## config.mk

```make
export PLATFORM = ihp-sg13g2
export DESIGN_NAME = mc_ctrl_fsm
export DESIGN_NICKNAME = d
export VERILOG_FILES = /design/src/rtl/mc_ctrl_fsm.sv
export SDC_FILE = /design/constraint.sdc
export NUM_CORES = 1
export LEC_CHECK = 0
export ABC_AREA = 1
export ABC_CLOCK_PERIOD_IN_PS = 4000
export BUFFER_PORTS_ARGS = -buffer_cell sg13g2_buf_2
export CAP_MARGIN = 20
export CORE_MARGIN = 20
export CORE_UTILIZATION = 40
export CTS_BUF_LIST = sg13g2_buf_8 sg13g2_buf_16
export CTS_CLUSTER_DIAMETER = 150
export CTS_CLUSTER_SIZE = 5
export DETAILED_ROUTE_END_ITERATION = 7
export GPL_TIMING_DRIVEN = 0
export SYNTH_ARGS = -nofsm -noshare
export SYNTH_HDL_FRONTEND = slang
export SYNTH_SLANG_ARGS = --single-unit
```

## constraint.sdc

```tcl
create_clock -name clk -period 4 [get_ports clk]
set_clock_uncertainty 0.1 [all_clocks]
set_input_delay 0.8 -clock clk [delete_from_list [all_inputs] [get_ports clk]]
set_output_delay 0.8 -clock clk [all_outputs]
set_load 0.02 [all_outputs]
```

## src/rtl/mc_ctrl_fsm.sv

```systemverilog
// mc_ctrl_fsm: multi-cycle control sequencer for the MIPS datapath.
// Steps each instruction through IF/ID/EX/MEM/WB and drives the datapath
// control encodings one state at a time. Data memory is accessed with a
// req/rdy handshake that halts with err if dm_rdy takes longer than
// MEM_TIMEOUT cycles (0 disables the timeout).
// Optional feature: define MC_ILLEGAL_TRAP_EN to halt with err on an
// undefined opcode/funct; otherwise such instructions retire as a NOP.
module mc_ctrl_fsm #(
  parameter int MEM_TIMEOUT = 255,
  parameter int CNT_W       = 8
) (
  input  logic       clk,
  input  logic       rst,
  input  logic [5:0] op,
  input  logic [5:0] funct,
  input  logic [4:0] bgez_bltz,
  input  logic       dm_rdy,
  output logic       PCWr,
  output logic       IRWr,
  output logic       RFWr,
  output logic [1:0] RegDst,
  output logic [1:0] ToReg,
  output logic [1:0] ALUSrc,
  output logic       ALUSrc0,
  output logic       EXTOp,
  output logic [4:0] ALUOp,
  output logic [3:0] NPCOp,
  output logic [2:0] DMRe,
  output logic [1:0] DMWr,
  output logic       dm_req,
  output logic       instr_done,
  output logic       halted,
  output logic       err
);

  // Datapath control encodings
  localparam logic [1:0] RD_RT = 2'd0, RD_RD = 2'd1, RD_RA = 2'd2;
  localparam logic [1:0] ALU2REG = 2'd0, DM2REG = 2'd1, NPC2REG = 2'd2;
  localparam logic [1:0] ALUSRC_REG = 2'd0, ALUSRC_IMM = 2'd1,
                         ALUSRC_SHA = 2'd2, ALUSRC_ZERO = 2'd3;
  localparam logic [4:0] ALU_NOP = 5'd0, ALU_ADDU = 5'd1, ALU_ADD = 5'd2,
                         ALU_SUBU = 5'd3, ALU_SUB = 5'd4, ALU_AND = 5'd5,
                         ALU_OR = 5'd6, ALU_NOR = 5'd7, ALU_XOR = 5'd8,
                         ALU_SLT = 5'd9, ALU_SLTU = 5'd10, ALU_SLL = 5'd11,
                         ALU_SRL = 5'd12, ALU_SRA = 5'd13, ALU_LUI = 5'd14,
                         ALU_SLLV = 5'd15, ALU_SRLV = 5'd16, ALU_SRAV = 5'd17;
  localparam logic [3:0] NPC_PLUS4 = 4'd0, NPC_BRANCH_BEQ = 4'd1,
                         NPC_BRANCH_BNE = 4'd2, NPC_BRANCH_BGTZ = 4'd3,
                         NPC_BRANCH_BLEZ = 4'd4, NPC_BRANCH_BLTZ = 4'd5,
                         NPC_BRANCH_BGEZ = 4'd6, NPC_JUMP = 4'd7,
                         NPC_JUMPR = 4'd8, NPC_NOP = 4'd15;
  localparam logic [2:0] DMRE_NOP = 3'd0, DMRE_LB = 3'd1, DMRE_LBU = 3'd2,
                         DMRE_LH = 3'd3, DMRE_LHU = 3'd4, DMRE_LW = 3'd5;
  localparam logic [1:0] DMWR_NOP = 2'd0, DMWR_SB = 2'd1, DMWR_SH = 2'd2,
                         DMWR_SW = 2'd3;

  // Opcodes and R-type function codes
  localparam logic [5:0] OP_RTYPE = 6'h00, OP_REGIMM = 6'h01, OP_J = 6'h02,
                         OP_JAL = 6'h03, OP_BEQ = 6'h04, OP_BNE = 6'h05,
                         OP_BLEZ = 6'h06, OP_BGTZ = 6'h07, OP_ADDI = 6'h08,
                         OP_ADDIU = 6'h09, OP_SLTI = 6'h0A, OP_SLTIU = 6'h0B,
                         OP_ANDI = 6'h0C, OP_ORI = 6'h0D, OP_XORI = 6'h0E,
                         OP_LUI = 6'h0F, OP_LB = 6'h20, OP_LH = 6'h21,
                         OP_LW = 6'h23, OP_LBU = 6'h24, OP_LHU = 6'h25,
                         OP_SB = 6'h28, OP_SH = 6'h29, OP_SW = 6'h2B;
  localparam logic [5:0] FN_SLL = 6'h00, FN_SRL = 6'h02, FN_SRA = 6'h03,
                         FN_SLLV = 6'h04, FN_SRLV = 6'h06, FN_SRAV = 6'h07,
                         FN_JR = 6'h08, FN_JALR = 6'h09, FN_ADD = 6'h20,
                         FN_ADDU = 6'h21, FN_SUB = 6'h22, FN_SUBU = 6'h23,
                         FN_AND = 6'h24, FN_OR = 6'h25, FN_XOR = 6'h26,
                         FN_NOR = 6'h27, FN_SLT = 6'h2A, FN_SLTU = 6'h2B;

  typedef enum logic [2:0] {
    S_IF   = 3'd0,
    S_ID   = 3'd1,
    S_EX   = 3'd2,
    S_MEM  = 3'd3,
    S_WB   = 3'd4,
    S_HALT = 3'd7
  } state_t;

  typedef enum logic [3:0] {
    C_ILLEGAL, C_RALU, C_IALU, C_BRANCH, C_LOAD, C_STORE,
    C_J, C_JAL, C_JR, C_JALR
  } cls_t;

  state_t           state, state_next;
  logic [CNT_W-1:0] cnt, cnt_next;
  logic             err_q, err_next;

  cls_t       cls;
  logic [4:0] d_aluop;
  logic [1:0] d_alusrc;
  logic       d_alusrc0;
  logic       d_extop;
  logic [3:0] d_npc_br;
  logic [2:0] d_dmre;
  logic [1:0] d_dmwr;

  // Instruction decode: classify the instruction and pick its ALU/DM controls
  always_comb begin
    cls       = C_ILLEGAL;
    d_aluop   = ALU_NOP;
    d_alusrc  = ALUSRC_REG;
    d_alusrc0 = 1'b0;
    d_extop   = 1'b0;
    d_npc_br  = NPC_PLUS4;
    d_dmre    = DMRE_NOP;
    d_dmwr    = DMWR_NOP;
    case (op)
      OP_RTYPE: begin
        cls = C_RALU;
        case (funct)
          FN_SLL:  begin d_aluop = ALU_SLL; d_alusrc = ALUSRC_SHA; d_alusrc0 = 1'b1; end
          FN_SRL:  begin d_aluop = ALU_SRL; d_alusrc = ALUSRC_SHA; d_alusrc0 = 1'b1; end
          FN_SRA:  begin d_aluop = ALU_SRA; d_alusrc = ALUSRC_SHA; d_alusrc0 = 1'b1; end
          FN_SLLV: d_aluop = ALU_SLLV;
          FN_SRLV: d_aluop = ALU_SRLV;
          FN_SRAV: d_aluop = ALU_SRAV;
          FN_ADD:  d_aluop = ALU_ADD;
          FN_ADDU: d_aluop = ALU_ADDU;
          FN_SUB:  d_aluop = ALU_SUB;
          FN_SUBU: d_aluop = ALU_SUBU;
          FN_AND:  d_aluop = ALU_AND;
          FN_OR:   d_aluop = ALU_OR;
          FN_XOR:  d_aluop = ALU_XOR;
          FN_NOR:  d_aluop = ALU_NOR;
          FN_SLT:  d_aluop = ALU_SLT;
          FN_SLTU: d_aluop = ALU_SLTU;
          FN_JR:   cls = C_JR;
          FN_JALR: cls = C_JALR;
          default: cls = C_ILLEGAL;
        endcase
      end
      OP_REGIMM: begin
        cls      = C_BRANCH;
        d_aluop  = ALU_SUB;
        d_alusrc = ALUSRC_ZERO;
        d_npc_br = (bgez_bltz == 5'd0) ? NPC_BRANCH_BLTZ : NPC_BRANCH_BGEZ;
      end
      OP_BEQ:  begin cls = C_BRANCH; d_aluop = ALU_SUB; d_npc_br = NPC_BRANCH_BEQ; end
      OP_BNE:  begin cls = C_BRANCH; d_aluop = ALU_SUB; d_npc_br = NPC_BRANCH_BNE; end
      OP_BLEZ: begin cls = C_BRANCH; d_aluop = ALU_SUB; d_alusrc = ALUSRC_ZERO; d_npc_br = NPC_BRANCH_BLEZ; end
      OP_BGTZ: begin cls = C_BRANCH; d_aluop = ALU_SUB; d_alusrc = ALUSRC_ZERO; d_npc_br = NPC_BRANCH_BGTZ; end
      OP_ADDI:  begin cls = C_IALU; d_aluop = ALU_ADD;  d_alusrc = ALUSRC_IMM; d_extop = 1'b1; end
      OP_ADDIU: begin cls = C_IALU; d_aluop = ALU_ADDU; d_alusrc = ALUSRC_IMM; d_extop = 1'b1; end
      OP_SLTI:  begin cls = C_IALU; d_aluop = ALU_SLT;  d_alusrc = ALUSRC_IMM; d_extop = 1'b1; end
      OP_SLTIU: begin cls = C_IALU; d_aluop = ALU_SLTU; d_alusrc = ALUSRC_IMM; d_extop = 1'b1; end
      OP_ANDI:  begin cls = C_IALU; d_aluop = ALU_AND;  d_alusrc = ALUSRC_IMM; end
      OP_ORI:   begin cls = C_IALU; d_aluop = ALU_OR;   d_alusrc = ALUSRC_IMM; end
      OP_XORI:  begin cls = C_IALU; d_aluop = ALU_XOR;  d_alusrc = ALUSRC_IMM; end
      OP_LUI:   begin cls = C_IALU; d_aluop = ALU_LUI;  d_alusrc = ALUSRC_IMM; end
      OP_LB:  begin cls = C_LOAD;  d_aluop = ALU_ADD; d_alusrc = ALUSRC_IMM; d_extop = 1'b1; d_dmre = DMRE_LB;  end
      OP_LH:  begin cls = C_LOAD;  d_aluop = ALU_ADD; d_alusrc = ALUSRC_IMM; d_extop = 1'b1; d_dmre = DMRE_LH;  end
      OP_LW:  begin cls = C_LOAD;  d_aluop = ALU_ADD; d_alusrc = ALUSRC_IMM; d_extop = 1'b1; d_dmre = DMRE_LW;  end
      OP_LBU: begin cls = C_LOAD;  d_aluop = ALU_ADD; d_alusrc = ALUSRC_IMM; d_extop = 1'b1; d_dmre = DMRE_LBU; end
      OP_LHU: begin cls = C_LOAD;  d_aluop = ALU_ADD; d_alusrc = ALUSRC_IMM; d_extop = 1'b1; d_dmre = DMRE_LHU; end
      OP_SB:  begin cls = C_STORE; d_aluop = ALU_ADD; d_alusrc = ALUSRC_IMM; d_extop = 1'b1; d_dmwr = DMWR_SB; end
      OP_SH:  begin cls = C_STORE; d_aluop = ALU_ADD; d_alusrc = ALUSRC_IMM; d_extop = 1'b1; d_dmwr = DMWR_SH; end
      OP_SW:  begin cls = C_STORE; d_aluop = ALU_ADD; d_alusrc = ALUSRC_IMM; d_extop = 1'b1; d_dmwr = DMWR_SW; end
      OP_J:   cls = C_J;
      OP_JAL: cls = C_JAL;
      default: cls = C_ILLEGAL;
    endcase
  end

  // State, MEM wait counter and sticky error register
  always_ff @(posedge clk) begin
    if (rst) begin
      state <= S_IF;
      cnt   <= '0;
      err_q <= 1'b0;
    end else begin
      state <= state_next;
      cnt   <= cnt_next;
      err_q <= err_next;
    end
  end

  // Next-state and per-state control outputs; reset forces every output low
  always_comb begin
    state_next = state;
    cnt_next   = '0;
    err_next   = err_q;
    PCWr       = 1'b0;
    IRWr       = 1'b0;
    RFWr       = 1'b0;
    RegDst     = RD_RT;
    ToReg      = ALU2REG;
    ALUSrc     = ALUSRC_REG;
    ALUSrc0    = 1'b0;
    EXTOp      = 1'b0;
    ALUOp      = ALU_NOP;
    NPCOp      = NPC_PLUS4;
    DMRe       = DMRE_NOP;
    DMWr       = DMWR_NOP;
    dm_req     = 1'b0;
    instr_done = 1'b0;
    halted     = 1'b0;
    err        = err_q;
    case (state)
      S_IF: begin
        IRWr       = 1'b1;
        state_next = S_ID;
      end
      S_ID: begin
        case (cls)
          C_J: begin
            PCWr = 1'b1; NPCOp = NPC_JUMP; instr_done = 1'b1; state_next = S_IF;
          end
          C_JAL: begin
            PCWr = 1'b1; NPCOp = NPC_JUMP; RFWr = 1'b1; RegDst = RD_RA; ToReg = NPC2REG;
            instr_done = 1'b1; state_next = S_IF;
          end
          C_JR: begin
            PCWr = 1'b1; NPCOp = NPC_JUMPR; instr_done = 1'b1; state_next = S_IF;
          end
          C_JALR: begin
            PCWr = 1'b1; NPCOp = NPC_JUMPR; RFWr = 1'b1; RegDst = RD_RA; ToReg = NPC2REG;
            instr_done = 1'b1; state_next = S_IF;
          end
          C_ILLEGAL: begin
`ifdef MC_ILLEGAL_TRAP_EN
            state_next = S_HALT;
            err_next   = 1'b1;
`else
            PCWr = 1'b1; NPCOp = NPC_PLUS4; instr_done = 1'b1; state_next = S_IF;
`endif
          end
          default: state_next = S_EX;
        endcase
      end
      S_EX: begin
        ALUOp   = d_aluop;
        ALUSrc  = d_alusrc;
        ALUSrc0 = d_alusrc0;
        EXTOp   = d_extop;
        case (cls)
          C_BRANCH: begin
            PCWr = 1'b1; NPCOp = d_npc_br; instr_done = 1'b1; state_next = S_IF;
          end
          C_LOAD, C_STORE: state_next = S_MEM;
          default:         state_next = S_WB;
        endcase
      end
      S_MEM: begin
        dm_req  = 1'b1;
        ALUOp   = d_aluop;
        ALUSrc  = d_alusrc;
        ALUSrc0 = d_alusrc0;
        EXTOp   = d_extop;
        DMRe    = d_dmre;
        DMWr    = d_dmwr;
        if (dm_rdy) begin
          if (cls == C_STORE) begin
            PCWr = 1'b1; NPCOp = NPC_PLUS4; instr_done = 1'b1; state_next = S_IF;
          end else begin
            state_next = S_WB;
          end
        end else if ((MEM_TIMEOUT != 0) && (cnt == CNT_W'(MEM_TIMEOUT))) begin
          state_next = S_HALT;
          err_next   = 1'b1;
        end else begin
          cnt_next = (MEM_TIMEOUT != 0) ? cnt + CNT_W'(1) : cnt;
        end
      end
      S_WB: begin
        RFWr       = 1'b1;
        PCWr       = 1'b1;
        NPCOp      = NPC_PLUS4;
        instr_done = 1'b1;
        if (cls == C_LOAD) begin
          ToReg = DM2REG; RegDst = RD_RT;
        end else if (cls == C_RALU) begin
          ToReg = ALU2REG; RegDst = RD_RD;
        end else begin
          ToReg = ALU2REG; RegDst = RD_RT;
        end
        state_next = S_IF;
      end
      S_HALT: begin
        halted = 1'b1;
        NPCOp  = NPC_NOP;
      end
      default: state_next = S_IF;
    endcase
    if (rst) begin
      PCWr       = 1'b0;
      IRWr       = 1'b0;
      RFWr       = 1'b0;
      RegDst     = RD_RT;
      ToReg      = ALU2REG;
      ALUSrc     = ALUSRC_REG;
      ALUSrc0    = 1'b0;
      EXTOp      = 1'b0;
      ALUOp      = ALU_NOP;
      NPCOp      = NPC_PLUS4;
      DMRe       = DMRE_NOP;
      DMWr       = DMWR_NOP;
      dm_req     = 1'b0;
      instr_done = 1'b0;
      halted     = 1'b0;
      err        = 1'b0;
    end
  end

endmodule
```

# Yosys cells after proc, flatten, opt, wreduce, memory -nomap -nowiden
# Cells that the tools add are included.
# totals
regBits	12
latch_bits	0
ram_bits	0
romBits	0
out_inout_bits	29
n_memories	0
# classes
n_addsub	1
n_mul	0
n_div	0
order_cmp	0
n_eq_ne	55
n_shift	0
muxes	59
bitwise_logic	3
n_reduce_logical	24
# op_table
operator	n
$eq A6 B6 Y1 const B	18
$pmux W5 S16	1
$eq A6 B4 Y1 const B	10
$pmux W5 S10	1
$pmux W3 S5	3
$eq A6 B3 Y1 const B	7
$reduce_or A16 Y1	2
$pmux W4 S7	1
$eq A6 B2 Y1 const B	4
$mux W1	24
$pmux W4 S3	2
$mux W2	10
$eq A4 B3 Y1 const B	4
$mux W3	5
$reduce_or A5 Y1	3
$logic_not A6 Y1	2
$pmux W2 S3	2
$reduce_or A12 Y1	1
$mux W5	2
$reduce_or A2 Y1	5
$reduce_or A3 Y1	3
$reduce_or A9 Y1	1
$add A8 B1 Y8 const B	1
$eq A4 B4 Y1 const B	2
other kinds (22)	28

# Depth between registers and ports, before layout
# depth
depth_word	9
mapped_depth	16

# Least setup slack after synthesis
# No wires, ideal clock.
# synth_path
path_type	in2out
from	in funct[5]
to	out instr_done
t_arrival_ns	1.769
setup_slack_ns	1.331
cell_stages	14
path_buffers	1
path_cell_list	inv_1 -> nor2_2 -> nand2_1 -> nor2b_1 -> nor2_1 -> nor2b_1 -> nand2_1 -> nand2_1 -> nand2_2 -> nand3_1 -> nand2_1 -> nand2_1 -> o21ai_1 -> buf_1
# synth_between
elab_chain_len	9
# synth_lines
element	line_no	text
start: declaration	15	input logic [5:0] funct,
$eq A6 B2 Y1, or another cell as far along	113	case (funct)
$reduce_or A16 Y1 (no source line)	n/a	
$pmux W4 S3 *	113	
$pmux W4 S7 *	110	case (op)
$eq A4 B4 Y1, or another cell as far along	n/a	
$reduce_or A5 Y1 (no source line) / $mux W1 (equally long branches)	n/a	
$mux W1 (on tied branches)	n/a	
$pmux W1 S4 *	n/a	
$mux W1 *	n/a	
end: declaration	31	output logic instr_done,
# Every way passes the cells marked *; elsewhere a longest branch is shown, timed or not.

# Worst setup path after layout
# layout_path
from	in op[2]
to	out instr_done
# layout_between
elab_chain_len	8
# layout_lines
element	line_no	text
start: declaration	14	input logic [5:0] op,
$eq A6 B4 Y1, or another cell as far along	110	
$reduce_or A8 Y1 (no source line), or another cell as far along	n/a	
$pmux W4 S7 *	110	
$eq A4 B4 Y1, or another cell as far along	207	case (cls)
$reduce_or A5 Y1 (no source line) / $mux W1 (equally long branches)	n/a	
$mux W1 (on tied branches)	207, 254	
$pmux W1 S4 *	201	case (state)
$mux W1 *	287	if (rst) begin
# Marked as above.

==> summary.md <==
| Metric | Value |
|---|---|
| Status | `finished clean` |
| Placed wire-length estimate | `5320 µm` |
| Period utilization | `72.4%` |
| Num CTS Buffers | `3` |
| Final core occ | `52.9%` |
| CTS clk-pin slew, worst paths | `0.03 ns` |
| I/O Pins | `49` |
| Num rows | `20` |
| Number of tapcells | `0` |
| Netlist cell types | `29` |
| Area share of the largest cell type after synthesis | `22.3%` |
| Postcts setup bufs | `0` |
| Achievable Freq | `0.345 GHz` |
| Layout Nets | `339` |
| Final TNS setup | `0 ns` |
| Critical path cell sequence | `buf_2 -> nor2_2 -> nand2_2 -> inv_2 -> nand2_2 -> inv_2 -> nor2_2 -> inv_1 -> nor3_2 -> nand3_1 -> nand2_1 -> nand2_1 -> o21ai_1 -> buf_1 -> buf_2` |
| Synth top area cells | `dfrbpq_1 22%, nor2_1 11%, nand2_1 9.9%, nor3_1 6.9%, inv_1 6.8%` |
| Switch share | `21.4%` |
| Synthesized area per cell | `10.4 µm²` |
| Slew margin rel. | `88.1%` |
| YS warnings | `1` |
| Total power draw | `0.305 mW` |
| Mapped cell area | `2630 µm²` |
| Slew @ Worst Pin | `0.298 ns` |
| Max-fanout violation count | `0` |
| Max-cap viol count | `0` |
| Hold Crit Class | `reg -> reg` |
| P_leak | `188 nW` |
| PwrDens | `94.7 nW/µm²` |
| Commonest non-fill, non-tap cell in the layout | `buf_2` |
| Die Span Y | `121 µm` |
| IO buf count | `48` |
| CP max stage delay | `0.16 ns` |
| Max clock buf depth | `2` |
| Number of synthesized register bits | `12` |
| RSZ-0062 raised after global routing | `no` |
| Post-CTS Resized | `0` |
| VDD IR max | `2.47 mV` |
| Commonest non-fill, non-tap cells in the layout | `49 x buf_2, 40 x nor2_1, 36 x nand2_1` |
| Total Routing Usage GR | `5.81%` |
| Fill count | `400` |
| CP delay by family, top | `simple AND/OR/NAND/NOR gates` |
| Non-Filler Instances | `317` |
| Storage cell area | `588 µm²` |
| Cell internal pwr | `0.240 mW` |
| Die width | `121 µm` |
| CP startpoint kind | `primary input` |
| Critical Path RT | `3.10 ns` |
| WP data arrival | `2.00 ns` |
| First-pass GRT wire length | `9870 µm` |
| Setup-failing EPs final | `0` |
| Grt ovf | `0` |
| DR WL/cell | `19.2 µm` |
| Via/cell ratio | `5.44` |
| Critical path's slowest cell | `nand3_1` |
| Area leader, netlist | `dfrbpq_1` |
| DRC Markers | `0` |
| CTS tree | `built` |
| Cells after synthesis | `254` |
| Clock sink count | `12` |
| Min Hold Slack | `0.166 ns` |
| Sequential area share after synthesis | `22.3%` |
| Die area | `14,700 µm²` |
| GPL Wtd Cong | `0.491` |
| Clk Latency, worst-skew pair | `0.13 ns` |
| Area Overhead vs Synth | `22.6%` |
| Multi-input logic area | `1760 µm²` |
| Buf/Inv on CP | `6` |
| Clock network power share | `27.3%` |
| Initial DRC Count | `41` |
| Via Count | `1,724` |
| Dpl cells | `314` |
| Post-CTS Hold Fix Bufs | `0` |
| Root Buffer | `buf_8` |
| Tmin final | `2.90 ns` |
| Number of routed nets with antenna violations | `0` |
| Final Hold Violating Endpoints | `0` |
| Sequential share of power | `54.4%` |
| Psw | `0.0654 mW` |
| Final Slew Violations | `0` |
| Initial DRT Pass Iterations | `4` |
| H-tree levels | `1` |
| Critical path fanouts, max | `5` |
| Share of layout cells above drive strength 1 | `26.8%` |
| Vias in the first global route | `1,756` |
| Combinational power share | `18.3%` |
| Crit Path Class | `in -> out` |
| Largest net degree at the start of global routing | `9` |
| Core area | `6100 µm²` |
| N_diodes | `0` |
| CP endpoint kind | `output pin` |
| Antenna violations before repair | `0` |
| Initial Util | `43.2%` |
| Post-Route WL | `6090 µm` |
## metal layers
metal	vias up	GRT usage (%)	wire length, µm
Metal5	-	0	0
Metal4	0	0	49
Metal3	19	9.40	2730
Metal2	754	14.4	3310
Metal1	951	-	-
## registers in the layout, indices dropped and copies added (netlist names)
| name | count |
|---|---|
| cnt | 8 |
| state | 3 |
| err_q | 1 |
## cells by family after synthesis
kind of cell / after synthesis / share of synthesized area [%]
AOI/OAI and AO/OA: 36 / 13.3
other: 1 / 0.276
and+or+nand+nor: 159 / 53.5
buffers and inverters: 46 / 10.6
DFF: 12 / 22.3
## per-stage QoR
step / instance area (µm²) / setup slack, ns
4_1_cts: 3220 / 1.10
3_5_place_dp: 3150 / 1.11
5_1_grt: 3220 / 0.927
2_1_floorplan: 2710 / 1.33
3_3_place_gp: 3150 / 1.12
6_report: 3220 / 1.10
## power groups by stage
stage | logic, mW | clock network, mW | registers, mW
after CTS | 0.0553 | 0.0852 | 0.166
after global placement | 0.0547 | 0 | 0.167
after detailed placement | 0.0551 | 0 | 0.168
after global routing | 0.0626 | 0.0892 | 0.166
after floorplan | 0.0339 | 0 | 0.167
final | 0.0557 | 0.0834 | 0.166
## area by class of cell
class                   instances  share of cell area, %
repair buffers                 49                   13.7
clock buffers                   3                   2.19
multi-input cells             195                   54.5
plain buffers                   4                  0.957
inverters                      42                   7.71
flip-flops and latches         12                   18.2
tie cells                      12                   2.70
## worst paths after layout
path / from / end / slack, ns / depth (start not counted)
worst min-delay path: cnt[0] / cnt[0] / 0.17 / 1
worst max-delay path: op[2] / instr_done / 1.10 / 15
worst min register to register: cnt[0] / cnt[0] / 0.17 / 1
worst max register to register: state[0] / cnt[5] / 2.71 / 6
## cell usage after synthesis
| cell | number |
|---|---|
| a221oi_1 | 1 |
| nor2_1 | 40 |
| a21o_1 | 2 |
| inv_4 | 1 |
| nor4_1 | 2 |
| inv_2 | 8 |
| nand2b_1 | 5 |
| dfrbpq_1 | 12 |
| o21ai_1 | 10 |
| nor3_1 | 20 |
| nor2b_2 | 2 |
| nor2_2 | 9 |
| nand4_1 | 3 |
| a22oi_1 | 3 |
| nand3b_1 | 1 |
| buf_2 | 1 |
| buf_1 | 3 |
| a21oi_1 | 19 |
| nand2_1 | 36 |
| nand2_2 | 7 |
| nor4_2 | 1 |
| nand3_1 | 19 |
| nor3_2 | 4 |
| and4_1 | 2 |
| a21oi_2 | 1 |
| inv_1 | 33 |
| tiehi | 1 |
| nor2b_1 | 7 |
| and2_1 | 1 |
## worst register-to-register path, stage by stage (launching register included)
cell and delay (ns):
dfrbpq_1 0.18, inv_1 0.10, nor3_1 0.21, nor2b_1 0.23, nand3_1 0.12, buf_2 0.13, nor3_1 0.09
Note: power is estimated with default switching activity, not from simulation.
